==> config.mk <==
export PLATFORM = ihp-sg13g2
export DESIGN_NAME = dac_serial_multi
export DESIGN_NICKNAME = d
export VERILOG_FILES = /design/src/rtl/dac_serial_multi.sv
export SDC_FILE = /design/constraint.sdc
export NUM_CORES = 1
export LEC_CHECK = 0
export BUFFER_PORTS_ARGS = -buffer_cell sg13g2_buf_4
export CORE_UTILIZATION = 55
export CTS_CLUSTER_SIZE = 8
export DETAILED_ROUTE_END_ITERATION = 10
export PLACE_DENSITY = 0.86
export SLEW_MARGIN = 30
export SYNTH_ARGS = -nofsm -noshare
export SYNTH_HDL_FRONTEND = slang
export SYNTH_SLANG_ARGS = --single-unit
==> constraint.sdc <==
create_clock -name clk_50M -period 1.6 [get_ports clk_50M]
set_input_delay 0.32 -clock clk_50M [delete_from_list [all_inputs] [get_ports clk_50M]]
set_output_delay 0.32 -clock clk_50M [all_outputs]
set_load 0.03 [all_outputs]
==> src/rtl/dac_serial_multi.sv <==
// Multi-channel serial DAC driver: shifts one word per enabled channel over a shared
// SCLK/SDI bus with per-channel chip selects, then strobes LD_n; also issues CLR_n pulses.
module dac_serial_multi #(
  parameter int unsigned DATA_W    = 12,
  parameter int unsigned NUM_CH    = 2,
  parameter int unsigned CLK_DIV   = 4,
  parameter int unsigned LD_CYCLES = 3
) (
  input  logic                     clk_50M,
  input  logic                     rst,
  input  logic                     locked,
  input  logic                     start,
  output logic                     ready,
  input  logic [NUM_CH*DATA_W-1:0] ch_data,
  input  logic [NUM_CH-1:0]        ch_mask,
  input  logic                     clr_req,
  output logic                     done,
  output logic [NUM_CH-1:0]        CS_n,
  output logic                     SCLK,
  output logic                     SDI,
  output logic                     LD_n,
  output logic                     CLR_n
);

  localparam int unsigned ChW    = (NUM_CH > 1) ? $clog2(NUM_CH) : 1;
  localparam int unsigned BitW   = (DATA_W > 1) ? $clog2(DATA_W) : 1;
  localparam int unsigned CntMax = (CLK_DIV > LD_CYCLES) ? CLK_DIV : LD_CYCLES;
  localparam int unsigned CntW   = $clog2(CntMax + 1);
  localparam logic [CntW-1:0] DivLast = CntW'(CLK_DIV - 1);
  localparam logic [CntW-1:0] LdLast  = CntW'(LD_CYCLES - 1);

  typedef enum logic [2:0] {
    StIdle, StCsSetup, StShiftLo, StShiftHi, StCsHold, StLdPulse, StClrPulse, StDone
  } state_e;

  state_e                    state_q;
  logic [CntW-1:0]           cnt_q;
  logic [BitW-1:0]           bit_q;
  logic [ChW-1:0]            ch_q;
  logic [NUM_CH-1:0]         mask_q;
  logic [NUM_CH*DATA_W-1:0]  data_q;
  logic                      clr_pend_q;

  logic                      first_found, nxt_found;
  logic [ChW-1:0]            first_ch, nxt_ch;
  logic [DATA_W-1:0]         word;

  assign ready = (state_q == StIdle) & locked & ~clr_pend_q & ~clr_req;

  // Descending scan so the lowest-index enabled channel wins.
  always_comb begin
    first_found = 1'b0;
    first_ch    = '0;
    nxt_found   = 1'b0;
    nxt_ch      = '0;
    for (int i = NUM_CH - 1; i >= 0; i--) begin
      if (ch_mask[i]) begin
        first_found = 1'b1;
        first_ch    = ChW'(i);
      end
      if (mask_q[i] && (i > int'(ch_q))) begin
        nxt_found = 1'b1;
        nxt_ch    = ChW'(i);
      end
    end
    word = data_q[int'(ch_q)*DATA_W +: DATA_W];
  end

  always_ff @(posedge clk_50M or posedge rst) begin
    if (rst) begin
      state_q    <= StIdle;
      cnt_q      <= '0;
      bit_q      <= '0;
      ch_q       <= '0;
      mask_q     <= '0;
      data_q     <= '0;
      clr_pend_q <= 1'b0;
      CS_n       <= '1;
      SCLK       <= 1'b1;
      SDI        <= 1'b0;
      LD_n       <= 1'b1;
      CLR_n      <= 1'b1;
      done       <= 1'b0;
    end else begin
      // A request arriving during a running clear pulse is merged into it.
      if (clr_req && (state_q != StIdle) && (state_q != StClrPulse)) clr_pend_q <= 1'b1;

      unique case (state_q)
        StIdle: begin
          if (locked && (clr_pend_q || clr_req)) begin
            state_q    <= StClrPulse;
            CLR_n      <= 1'b0;
            cnt_q      <= LdLast;
            clr_pend_q <= 1'b0;
          end else if (start && ready) begin
            data_q <= ch_data;
            mask_q <= ch_mask;
            if (first_found) begin
              state_q <= StCsSetup;
              ch_q    <= first_ch;
              CS_n    <= ~(NUM_CH'(1) << first_ch);
              cnt_q   <= DivLast;
            end else begin
              state_q <= StDone;
            end
          end else if (clr_req) begin
            clr_pend_q <= 1'b1;
          end
        end
        StCsSetup: begin
          if (cnt_q != '0) cnt_q <= cnt_q - 1'b1;
          else begin
            state_q <= StShiftLo;
            SCLK    <= 1'b0;
            SDI     <= word[DATA_W-1];
            bit_q   <= BitW'(DATA_W - 1);
            cnt_q   <= DivLast;
          end
        end
        StShiftLo: begin
          if (cnt_q != '0) cnt_q <= cnt_q - 1'b1;
          else begin
            state_q <= StShiftHi;
            SCLK    <= 1'b1;
            cnt_q   <= DivLast;
          end
        end
        StShiftHi: begin
          if (cnt_q != '0) cnt_q <= cnt_q - 1'b1;
          else if (bit_q == '0) begin
            state_q <= StCsHold;
            CS_n    <= '1;
            SDI     <= 1'b0;
            cnt_q   <= DivLast;
          end else begin
            state_q <= StShiftLo;
            SCLK    <= 1'b0;
            SDI     <= word[bit_q - BitW'(1)];
            bit_q   <= bit_q - BitW'(1);
            cnt_q   <= DivLast;
          end
        end
        StCsHold: begin
          if (cnt_q != '0) cnt_q <= cnt_q - 1'b1;
          else if (nxt_found) begin
            state_q <= StCsSetup;
            ch_q    <= nxt_ch;
            CS_n    <= ~(NUM_CH'(1) << nxt_ch);
            cnt_q   <= DivLast;
          end else begin
            state_q <= StLdPulse;
            LD_n    <= 1'b0;
            cnt_q   <= LdLast;
          end
        end
        StLdPulse: begin
          if (cnt_q != '0) cnt_q <= cnt_q - 1'b1;
          else begin
            state_q <= StDone;
            LD_n    <= 1'b1;
            done    <= 1'b1;
          end
        end
        StClrPulse: begin
          if (cnt_q != '0) cnt_q <= cnt_q - 1'b1;
          else begin
            state_q <= StIdle;
            CLR_n   <= 1'b1;
          end
        end
        StDone: begin
          // An empty frame enters with done low and raises it one cycle later.
          if (!done) done <= 1'b1;
          else begin
            done    <= 1'b0;
            state_q <= StIdle;
          end
        end
        default: state_q <= StIdle;
      endcase
    end
  end

endmodule

==> Flow_metrics.wiki, run 1 <==
{| class="wikitable"
! Metric !! Value
|-
| Skew-Pair Late Insertion Delay || 0.24 ns
|-
| Synth top area share || roughly half
|-
| Number of max-fanout violations in the final report || 0
|-
| GP Congestion || 0.488
|-
| Total congestion overflow || 0
|-
| First-pass GRT wire length || 12.2 mm
|-
| Synth Cell Area || between 4000 and 5000 sq um
|-
| Flop and latch count out of synthesis || 44
|-
| Fraction of the yosys area taken by sequential cells || about half
|-
| Clock slew seen by the registers of the worst setup and hold paths || 0.05 ns
|-
| CP max-delay cell || dfrbpq_2
|-
| CTS buffer count || 9
|-
| Slack of the worst reg-to-reg path || between 0.2 and 0.25 ns
|-
| Total of endpoints with negative setup slack in the final report || 0
|-
| Vias per inst || 6.26
|-
| TritonCTS clock tree || done
|-
| Setup Buffers After CTS || 0
|-
| GRT Overall Usage || between 7 and 8%
|-
| Number of distinct standard cells referenced by the synthesized netlist || 34
|-
| Reg-to-reg critical path endpoint || state_q[1]$_DFFE_PP0P_
|-
| Share of final-layout standard cells stronger than drive strength 1 || around 20%
|-
| Starting DRC count in detailed routing || 87
|-
| Cell depth of the worst flop-to-flop path || 5
|-
| Maximum clock skew at final layout || 0.00918 ns
|-
| Largest fanout of any net on the critical path || 8
|-
| Wire length per cell || roughly 25 um
|-
| Worst hold path depth || 2
|-
| Antenna violation net count after detailed routing || 0
|-
| Worst VDD drop || 5.17 mV
|-
| Hold Path Class || in2reg
|-
| Placed Instance Area || 4970 sq um
|-
| Result of the run || finished clean
|-
| Die Footprint || approximately 16000 sq um
|-
| Number of tap cells added at floorplan || 0
|-
| Slew at the pin closest to its max-slew limit || 0.343 ns
|-
| Final #Nets || 334
|-
| Initial Util || around 57%
|-
| Ant. Diodes || 0
|-
| Placeable Area || a little under 8000 sq um
|-
| Minimum clock period || between 1 and 1.5 ns
|-
| Post-layout util || 66.1%
|-
| Pleak || between 200 and 250 nW
|-
| Sink count of the clock tree || between 40 and 50
|-
| Die boundary height || about 120 um
|-
| Largest net degree at the start of global routing || 9
|-
| Total number of vias || roughly 1900
|-
| Hold-fix buffer count after cts || 0
|-
| Cells along the critical path || buf_2 -> buf_1 -> or2_2 -> nor4_1 -> buf_4
|-
| Via count of the first global-routing pass || slightly below 2000
|-
| Iteration count of the initial detailed-routing pass || 4
|-
| Total Neg Setup Slack || 0 ns
|-
| Average size of a mapped cell || between 15 and 20 sq um
|-
| Buffer levels on the longest clock path || 2
|-
| Core Rows || 23
|-
| Final hold violation count || 0
|-
| Number of I/O port buffers || 38
|-
| Synth area leader || dfrbpq_1
|-
| Nets in the synthesized netlist || 273
|-
| Fmax || around 0.67 GHz
|-
| Final wirelength || roughly 7.5 mm
|-
| Worst Setup End Kind || output pin
|-
| Kind of start point of the critical path || flop
|-
| Post-CTS sizing || 0
|-
| Count of mapped cells out of synthesis || approximately 240
|-
| Power Density || between 800 and 900 nW/um^2
|-
| Top-level I/O count || 39
|-
| DPL Wire Length || 5.84 mm
|-
| Final slew viol count || 0
|-
| Startpoint of the lowest-slack hold path || ch_data[10]
|-
| Synthesis warning total || 1
|-
| Power Total || between 4 and 5 mW
|-
| Area growth from synthesis to layout || 16.1%
|-
| Top post-synthesis cells by area || dfrbpq_1 (49%), mux2_1 (14%), o21ai_1 (5.3%)
|-
| Critical path arrival || ~1.2 ns
|-
| Number of max-cap violations || 0
|-
| Worst setup path category || reg2out
|-
| Worst hold path endpoint || data_q[10]$_DFFE_PP0P_
|-
| Max stage delay on crit path || 0.22 ns
|-
| Setup repair after global routing missed its margin || false
|-
| Data required time of the worst path || about 1.3 ns
|-
| DRC violation count after routing || 0
|-
| Cell at the root of the clock tree || buf_4
|-
| H-tree depth || 3
|-
| Post-route cell area || between 5000 and 6000 sq um
|-
| Die X || between 100 and 150 um
|-
| Share of the cycle needed by the critical path after routing || between 90% and 100%
|-
| Source of the worst register-to-register timing path || state_q[0]$_DFFE_PP0P_
|-
| Number of antenna violations at the first check in global routing || 0
|-
| Worst-case headroom to the max-slew limit || a little under nine tenths
|}
## how the worst max path moves through the flow
| stage | start | to | depth (start not counted) |
|---|---|---|---|
| floorplan | rst | CLR_n$_DFFE_PP1P_ | 1 |
| global placement | locked | state_q[1]$_DFFE_PP0P_ | 6 |
| detailed placement | locked | state_q[1]$_DFFE_PP0P_ | 6 |
| CTS | state_q[1]$_DFFE_PP0P_ | ready | 5 |
| global route | state_q[1]$_DFFE_PP0P_ | ready | 5 |
| finish | state_q[1]$_DFFE_PP0P_ | ready | 5 |
## cells in the final DEF, fill, tap and decap left out, drive strengths merged
master / n
nand3: 4
nand4: 2
mux2: 33
or4: 2
a21o: 5
or3: 3
buf: 73
a21oi: 11
and2: 5
inv: 18
nor2b: 6
nand2: 18
dfrbpq: 44
nand2b: 8
mux4: 2
nor4: 2
nor3: 9
and4: 2
nand3b: 3
nor2: 13
or2: 3
a22oi: 6
and3: 3
o21ai: 26
a221oi: 4
## cells by family after synthesis
logic type,count (synthesis),synth area share [%]
DFF,44,48.8
and+or+nand+nor,83,17.6
AOI/OAI and AO/OA,52,11.8
buffers and inverters,28,6.49
muxes,35,15.3
## registers in the layout, indices dropped and copies added (netlist names)
name	count
data_q	24
CLR_n	1
CS_n	2
state_q	3
mask_q	1
SDI	1
clr_pend_q	1
done	1
cnt_q	3
SCLK	1
LD_n	1
ch_q	1
bit_q	4
## per-layer routing
layer	wire, um	vias up	GRT usage, %
Metal1	-	1017	-
Metal2	3930	859	18.3
Metal3	3370	33	11.1
Metal4	173	0	0
Metal5	0	-	0
## worst max-delay path, delay by kind of cell, from the launching register on
family                 cells  cell delay (ns)
DFF                        1             0.22
and+or+nand+nor            2             0.34
buffers and inverters      3             0.38
## synthesized netlist by cell type
cell,instances
a21o_1,5
nand3b_1,3
buf_2,3
or2_2,2
and4_1,2
nor2_1,12
nand4_1,2
dfrbpq_1,44
mux2_1,33
nand3_1,4
nor2_2,1
a22oi_1,6
nand2b_1,8
nor4_1,2
or3_2,1
mux4_1,2
buf_1,2
a221oi_1,4
or3_1,2
inv_2,1
o21ai_1,26
or4_1,2
and3_1,3
inv_1,13
and2_1,5
nor2b_1,6
buf_8,4
nand2_2,1
or2_1,1
nor3_1,8
buf_4,5
a21oi_1,11
nor3_2,1
nand2_1,17
## metrics by stage
stage | worst slack, ns | hold slack [ns] | cells
after global placement | 0.252 | 0.273 | 292
after global routing | 0.0245 | 0.246 | 305
after CTS | 0.0436 | 0.265 | 305
after floorplan | 0.304 | 0.262 | 242
final | 0.105 | 0.276 | 305
after detailed placement | 0.143 | 0.282 | 292
## report_power, final
group          switching, mW  total [mW]  internal, mW
Combinational          0.743        1.47         0.724
Clock                  0.244       0.458         0.214
Sequential             0.211        2.29          2.08
## cell type report
cell class / count / area [sq um]
fillers: 362 / 2630
flip-flops and latches: 44 / 2160
multi-input cells: 170 / 1980
repair buffers: 64 / 767
clock buffers: 9 / 131
inverters: 14 / 78.0
clock inverters: 4 / 21.8
No activity file was read; power rests on OpenSTA's default activity.
==> run 2: changes to the inputs <==
--- a/config.mk
+++ b/config.mk
@@ -9,6 +9,7 @@
 export CORE_UTILIZATION = 55
 export CTS_CLUSTER_SIZE = 8
 export DETAILED_ROUTE_END_ITERATION = 10
+export GPL_ROUTABILITY_DRIVEN = 0
 export PLACE_DENSITY = 0.86
 export SLEW_MARGIN = 30
 export SYNTH_ARGS = -nofsm -noshare
==> constraint.sdc (replaced) <==
create_clock -name clk_50M -period 1.6 [get_ports clk_50M]
set_input_delay 0.32 -clock clk_50M [delete_from_list [all_inputs] [get_ports clk_50M]]
set_output_delay 0.32 -clock clk_50M [all_outputs]
set_load 0.05 [all_outputs]
==> run 2 against run 1 <==
Effect of this change:
- die area stayed put
- sequential share of layout area shrank 0.12 points
- register-to-register slack worse by 0.03 ns
- cell count increased by 0.33%
- largest power group unchanged
- non-clock buffer count is 1 higher
- worst hold slack better by 0.0018 ns
- critical path type unchanged
- clock skew decreased by 0.0028 ns
- fmax grew 2.0%
- combinational power up 4%
- power rose by 1.4%
- clock power shrank 1%
- flip-flop and latch count unchanged
==> Flow_metrics.wiki, run 2 (synthesized netlist as in run 1, its figures left out) <==
{| class="wikitable"
! Metric !! Value
|-
| Number of I/O port buffers || 38 (unchanged)
|-
| H-tree depth || 3 (unchanged)
|-
| Top-level I/O count || 39 (unchanged)
|-
| Pre-CTS setup slack || 0.163 ns (+0.0198 ns)
|-
| Ant. Diodes || 0 (unchanged)
|-
| Largest net degree at the start of global routing || 9 (unchanged)
|-
| Hold Path Class || in2reg
|-
| Vias per inst || 6.40 (+2.2%)
|-
| Worst setup path category || reg2out
|-
| Sink count of the clock tree || 44 (unchanged)
|-
| Placeable Area || 7760 sq um (unchanged)
|-
| Worst hold path depth || 2 (unchanged)
|-
| Antenna violation net count after detailed routing || 0 (unchanged)
|-
| Wire length per cell || 25.1 um (+2.4%)
|-
| CP max-delay cell || dfrbpq_1
|-
| Iteration count of the initial detailed-routing pass || 4 (unchanged)
|-
| Most used cells in the layout excluding fill and tap cells || buf_4 (50), dfrbpq_1 (44), mux2_1 (33), o21ai_1 (26), buf_1 (18)
|-
| Initial Util || 56.9% (unchanged)
|-
| Clock slew seen by the registers of the worst setup and hold paths || 0.04 ns (about the same)
|-
| Via count of the first global-routing pass || 1965 (-0.56%)
|-
| Power Density || 832 nW/um^2 (+1.2%)
|-
| Most common cell after layout, fill and taps aside || buf_4
|-
| Final slew viol count || 0 (unchanged)
|-
| Pleak || 195 nW (-2.8%)
|-
| Post-CTS sizing || 0 (unchanged)
|-
| Placed Instance Area || 4990 sq um (+0.33%)
|-
| Slew at the pin closest to its max-slew limit || 0.329 ns (-0.0137 ns)
|-
| Worst VDD drop || 9.77 mV (+89%)
|-
| Largest registers || data_q: 24 flops, bit_q: 4 flops
|-
| Number of max-cap violations || 0 (unchanged)
|-
| Die boundary height || 125 um (unchanged)
|-
| Skew-Pair Late Insertion Delay || 0.23 ns (about the same)
|-
| Minimum clock period || 1.47 ns (-0.0292 ns)
|-
| Hold-fix buffer count after cts || 0 (unchanged)
|-
| Cell depth of the worst flop-to-flop path || 6 (+1)
|-
| Max stage delay on crit path || 0.25 ns (+0.03 ns)
|-
| Starting DRC count in detailed routing || 124 (+43%)
|-
| Share of the cycle needed by the critical path after routing || 91.6% (-1.8 points)
|-
| CTS buffer count || 9 (unchanged)
|-
| Post-route cell area || 5140 sq um (+0.21%)
|-
| Critical path arrival || 1.15 ns (-0.02 ns)
|-
| First-pass GRT wire length || 12.4 mm (+1.3%)
|-
| Maximum clock skew at final layout || 0.00635 ns (-0.00283 ns)
|-
| Cells along the critical path || buf_2 -> or2_2 -> nor4_1 -> buf_4
|-
| Result of the run || finished clean
|-
| Setup repair after global routing missed its margin || false
|-
| Fmax || 0.682 GHz (+2.0%)
|-
| DRC violation count after routing || 0 (unchanged)
|-
| Final wirelength || 7.68 mm (+2.7%)
|-
| Core Rows || 23 (unchanged)
|-
| Setup Buffers After CTS || 0 (unchanged)
|-
| DPL Wire Length || 6.07 mm (+3.8%)
|-
| GRT Overall Usage || 7.34% (+0.22 points)
|-
| Register with the most flip-flops || data_q
|-
| TritonCTS clock tree || done
|-
| Buffer levels on the longest clock path || 2 (unchanged)
|-
| Total of endpoints with negative setup slack in the final report || 0 (unchanged)
|-
| Number of flip-flops in the largest register || 24 (unchanged)
|-
| Area growth from synthesis to layout || 16.4%
|-
| Number of antenna violations at the first check in global routing || 0 (unchanged)
|-
| Final hold violation count || 0 (unchanged)
|-
| Total number of vias || 1958 (+2.6%)
|-
| Worst-case headroom to the max-slew limit || 86.9% (+0.54 points)
|-
| Cell at the root of the clock tree || buf_4
|-
| Total Neg Setup Slack || 0 ns (unchanged)
|-
| Die Footprint || 15500 sq um (unchanged)
|-
| Power Total || 4.28 mW (+1.4%)
|-
| Total congestion overflow || 0 (unchanged)
|-
| Fill cell count || 381 (+5.2%)
|-
| Largest fanout of any net on the critical path || 8 (unchanged)
|-
| Worst Setup End Kind || output pin
|-
| Data required time of the worst path || 1.28 ns (about the same)
|-
| Number of max-fanout violations in the final report || 0 (unchanged)
|-
| Final #Nets || 335 (+0.30%)
|-
| Worst-case setup margin in the final layout || 0.134 ns (+0.0292 ns)
|-
| Multi-input gate area || 1980 sq um (unchanged)
|-
| Share of final-layout standard cells stronger than drive strength 1 || 20.6% (+0.59 points)
|-
| Kind of start point of the critical path || flop
|-
| Flip-flop and latch area || 2160 sq um (about the same)
|-
| Die X || 125 um (unchanged)
|-
| Number of tap cells added at floorplan || 0 (unchanged)
|}
==> run 2: changes by cell type in the layout (fill, tap and decap cells not counted), sizes merged <==
cell / delta
buf: +1
==> run 2: worst paths after layout <==
check	to	slack [ns]	from
setup / recovery	ready	0.13	state_q[0]$_DFFE_PP0P_
hold / removal	data_q[8]$_DFFE_PP0P_	0.28	ch_data[8]
setup reg to reg	state_q[1]$_DFFE_PP0P_	0.21	state_q[2]$_DFFE_PP0P_
hold reg to reg	CS_n[0]$_DFFE_PP1P_	0.29	CS_n[0]$_DFFE_PP1P_
max in group asynchronous	data_q[13]$_DFFE_PP0P_	0.84	rst
min in group asynchronous	data_q[20]$_DFFE_PP0P_	0.43	rst
==> run 2: cell type report <==
| class | count | share of cell area, % |
|---|---|---|
| clock buffer | 9 | 2.54 |
| clock inverter | 4 | 0.423 |
| inverter | 14 | 1.52 |
| multi-input combinational | 170 | 38.4 |
| sequential | 44 | 41.9 |
| timing repair buffer | 65 | 15.2 |
==> run 2: power by group <==
| group | switching, mW | internal (mW) | total [mW] |
|---|---|---|---|
| clock network | 0.238 | 0.214 | 0.452 |
| registers | 0.216 | 2.08 | 2.29 |
| logic | 0.806 | 0.724 | 1.53 |
==> run 2: metrics by stage <==
stage	utilization (%)	hold slack, ns	std cells
3_3_place_gp	64.3	0.277	293
3_5_place_dp	64.3	0.280	293
4_1_cts	66.2	0.263	306
5_1_grt	66.2	0.245	306
6_report	66.2	0.278	306
2_1_floorplan	-	0.262	242
==> run 2: per-layer routing <==
| metal | wire length, um | GRT usage [%] | vias up |
|---|---|---|---|
| Metal5 | 25 | 0 | - |
| Metal4 | 246 | 0 | 5 |
| Metal3 | 3250 | 10.7 | 42 |
| Metal2 | 4150 | 19.8 | 893 |
| Metal1 | - | - | 1018 |
==> run 2: worst max-delay path: cells and delay by family, from the launching register on <==
| kind | cells | cell delay, ns |
|---|---|---|
| AND/OR/NAND/NOR | 2 | 0.34 |
| buffers and inverters | 2 | 0.33 |
| flip-flops | 1 | 0.25 |
==> run 3: changes to the inputs <==
==> constraint.sdc (replaced) <==
create_clock -name clk_50M -period 1.4 [get_ports clk_50M]
set_input_delay 0.28 -clock clk_50M [delete_from_list [all_inputs] [get_ports clk_50M]]
set_output_delay 0.28 -clock clk_50M [all_outputs]
set_load 0.05 [all_outputs]
==> run 3 against run 2 <==
Effect of this change:
- clock power up 13%
- flip-flop and latch count is the same
- sequential power increased by 14%
- register-to-register slack got worse by 0.06 ns
- wire length shrank 4.7%
- worst hold slack got worse by 0.035 ns
- critical path type unchanged
- power grew 15%
- worst setup slack lost 0.018 ns
==> Flow_metrics.wiki, run 3 (synthesized netlist as in run 1, its figures left out) <==
{| class="wikitable"
! Metric !! Value
|-
| Result of the run || finished clean
|-
| First-pass GRT wire length || 12.2 mm (-1.6%)
|-
| Final instance count without filler cells || 306 (unchanged)
|-
| Global-route track usage on Metal4 || 0.215% (+0.21 points)
|-
| Most used cells in the layout excluding fill and tap cells || buf_4 (49), dfrbpq_1 (42), mux2_1 (33), o21ai_1 (26)
|-
| Combinational share of power || 36.2% (+0.4 points)
|-
| Setup repair after global routing missed its margin || false
|-
| Metal2 track utilization from global routing || 17.9% (-1.9 points)
|-
| Cells along the critical path || buf_2 -> or2_2 -> nor4_2 -> buf_4
|-
| Placeable Area || 7760 sq um (unchanged)
|-
| GRT Overall Usage || 6.98% (-0.36 points)
|-
| Hold-fix buffer count after cts || 0 (unchanged)
|-
| Slew at the pin closest to its max-slew limit || 0.269 ns (-0.0596 ns)
|-
| Buffer levels on the longest clock path || 2 (unchanged)
|-
| Max stage delay on crit path || 0.21 ns (-0.04 ns)
|-
| Worst Setup End Kind || output pin
|-
| Largest net degree at the start of global routing || 9 (unchanged)
|-
| Largest fanout of any net on the critical path || 7 (-1)
|-
| Clock power share || 10.4% (-0.2 points)
|-
| Top-level I/O count || 39 (unchanged)
|-
| DPL Wire Length || 5.74 mm (-5.4%)
|-
| Cell at the root of the clock tree || buf_4
|-
| CP max-delay cell || dfrbpq_2
|-
| Die boundary height || 125 um (unchanged)
|-
| Worst-case headroom to the max-slew limit || 89.3% (+2.4 points)
|-
| Largest registers || data_q: 24 flops, bit_q: 4 flops
|-
| Crit path to || ready
|-
| Metal3 usage || 10.7% (unchanged)
|-
| Global route hottest layer || Metal2
|-
| Clock slew seen by the registers of the worst setup and hold paths || 0.04 ns (about the same)
|-
| CTS buffer count || 9 (unchanged)
|-
| Fill cell count || 357 (-6.3%)
|-
| Flip-flop and latch area || 2160 sq um (+0.17%)
|-
| Number of antenna violations at the first check in global routing || 0 (unchanged)
|-
| Data required time of the worst path || 1.12 ns (-0.16 ns)
|-
| Worst VDD drop || 5.83 mV (-40%)
|-
| Hold Path Class || in2reg
|-
| Post-layout util || 66.6% (+0.37 points)
|-
| Share of the cycle needed by the critical path after routing || just over 90%
|-
| Fmax || 0.779 GHz
|-
| Sequential group share of total power || 53.4% (-0.3 points)
|-
| Final #Nets || 335 (unchanged)
|-
| Register with the most flip-flops || data_q
|-
| Multi-input gate area || 1990 sq um (+0.55%)
|-
| Ant. Diodes || 0 (unchanged)
|-
| Switching power of the nets || 1.43 mW (+13%)
|-
| Iteration count of the initial detailed-routing pass || 4 (unchanged)
|-
| Number of max-cap violations || 0 (unchanged)
|-
| Number of logic stages on the critical path including buffering || 4 (unchanged)
|-
| Placed Instance Area || 4990 sq um (unchanged)
|-
| Reg-to-reg critical path endpoint || state_q[2]$_DFFE_PP0P_
|-
| H-tree depth || 3 (unchanged)
|-
| Kind of start point of the critical path || flop
|-
| Total of endpoints with negative setup slack in the final report || 0 (unchanged)
|-
| Total congestion overflow || 0 (unchanged)
|-
| Minimum clock period || between 1 and 1.5 ns
|-
| Crit path from || state_q[0]$_DFFE_PP0P_
|-
| Critical path arrival || 1.00 ns (-0.15 ns)
|-
| Sink count of the clock tree || 44 (unchanged)
|-
| Worst setup path category || reg2out
|-
| Die X || 125 um (unchanged)
|-
| Power Density || 949 nW/um^2 (+14%)
|-
| Source of the worst register-to-register timing path || state_q[1]$_DFFE_PP0P_
|-
| Setup Buffers After CTS || 0 (unchanged)
|-
| Power Internal || 3.48 mW (+15%)
|-
| Antenna violation net count after detailed routing || 0 (unchanged)
|-
| Pleak || 199 nW (+1.8%)
|-
| Die Footprint || 15500 sq um (unchanged)
|-
| Slack of the worst reg-to-reg path || 0.15 ns (-0.06 ns)
|-
| Cell count after placement || 293 (unchanged)
|-
| Via count of the first global-routing pass || 2057 (+4.7%)
|-
| Starting DRC count in detailed routing || 91 (-27%)
|-
| TritonCTS clock tree || done
|-
| Initial Util || 56.9% (unchanged)
|-
| Core Rows || 23 (unchanged)
|-
| Total number of vias || 1935 (-1.2%)
|-
| Vias per inst || 6.32 (-1.2%)
|-
| Number of I/O port buffers || 38 (unchanged)
|-
| DRC violation count after routing || 0 (unchanged)
|-
| Proportion of total power due to net switching || 29.1% (-0.37 points)
|-
| Worst hold-check slack || 0.243 ns (-0.0351 ns)
|-
| Top delay family on crit path || simple AND/OR/NAND/NOR gates
|-
| Wire length per cell || 23.9 um (-4.7%)
|-
| Final wirelength || 7.31 mm (-4.7%)
|-
| Post-route cell area || 5170 sq um (+0.56%)
|-
| Maximum clock skew at final layout || 0.00588 ns (-0.000475 ns)
|-
| CP bufs+invs || 2 (unchanged)
|-
| Final hold violation count || 0 (unchanged)
|-
| Number of max-fanout violations in the final report || 0 (unchanged)
|-
| Share of final-layout standard cells stronger than drive strength 1 || 21.9% (+1.3 points)
|-
| Number of flip-flops in the largest register || 24 (unchanged)
|-
| Area growth from synthesis to layout || 17.0%
|-
| Most common cell after layout, fill and taps aside || buf_4
|-
| Cell depth of the worst flop-to-flop path || 4 (-2)
|-
| Skew-Pair Late Insertion Delay || 0.22 ns (about the same)
|-
| Final slew viol count || 0 (unchanged)
|-
| Number of tap cells added at floorplan || 0 (unchanged)
|-
| Total Neg Setup Slack || 0 ns (unchanged)
|}
[run 3: cell count changes in the layout (fill, tap and decap cells not counted)]
cell      delta
inv_2        -1
buf_4        -1
nor4_2       +1
dfrbpq_1     -2
nor4_1       -1
buf_2        +1
dfrbpq_2     +2
inv_4        +1
buf_1        -1
buf_8        +1
[run 3: stage by stage]
stage	setup slack [ns]	total power, mW
global route	0.0255	5.19
detailed placement	0.0947	4.37
floorplan	0.0138	4.00
CTS	0.00655	4.88
finish	0.117	4.91
global placement	0.127	4.31
[run 3: final cells by class]
| type | instances | share of cell area, % |
|---|---|---|
| clock inverters | 4 | 0.421 |
| flip-flops and latches | 44 | 41.8 |
| clock buffers | 9 | 2.53 |
| inverters | 14 | 1.58 |
| repair buffers | 65 | 15.3 |
| multi-input cells | 170 | 38.4 |
[run 3: what timing repair did]
| item | 4_1_cts | 5_1_grt |
|---|---|---|
| endpoints found under the setup margin | 1 | 1 |
| gates cloned | 0 | 0 |
| resized for setup | 1 | 7 |
[run 3: how the worst min path moves through the flow]
stage	endpoint	start	depth (start not counted)
5_1_grt	data_q[18]$_DFFE_PP0P_	ch_data[18]	2
3_3_place_gp	cnt_q[2]$_DFFE_PP0P_	cnt_q[2]$_DFFE_PP0P_	2
6_report	data_q[14]$_DFFE_PP0P_	ch_data[14]	2
4_1_cts	data_q[14]$_DFFE_PP0P_	ch_data[14]	2
2_1_floorplan	cnt_q[2]$_DFFE_PP0P_	cnt_q[2]$_DFFE_PP0P_	2
3_5_place_dp	CS_n[0]$_DFFE_PP1P_	CS_n[0]$_DFFE_PP1P_	2
[run 3: power groups by stage]
stage	clock [mW]	combinational (mW)	sequential [mW]
final	0.513	1.77	2.62
after global routing	0.576	1.94	2.67
after CTS	0.521	1.74	2.62
after detailed placement	0	1.73	2.64
after global placement	0	1.69	2.63
after floorplan	0	1.41	2.59
[run 3: layer usage]
metal	wire (um)	share of wire (%)
Metal3	3230	44
Metal2	3830	52
Metal4	251	3.4
Metal5	7	0.096
[run 3: worst reg2reg max path, delay by kind of cell (launching register included)]
family	cells	stage delay, ns
AOI/OAI and AO/OA	1	0.28
DFF	1	0.21
and+or+nand+nor	2	0.41
muxes	1	0.22
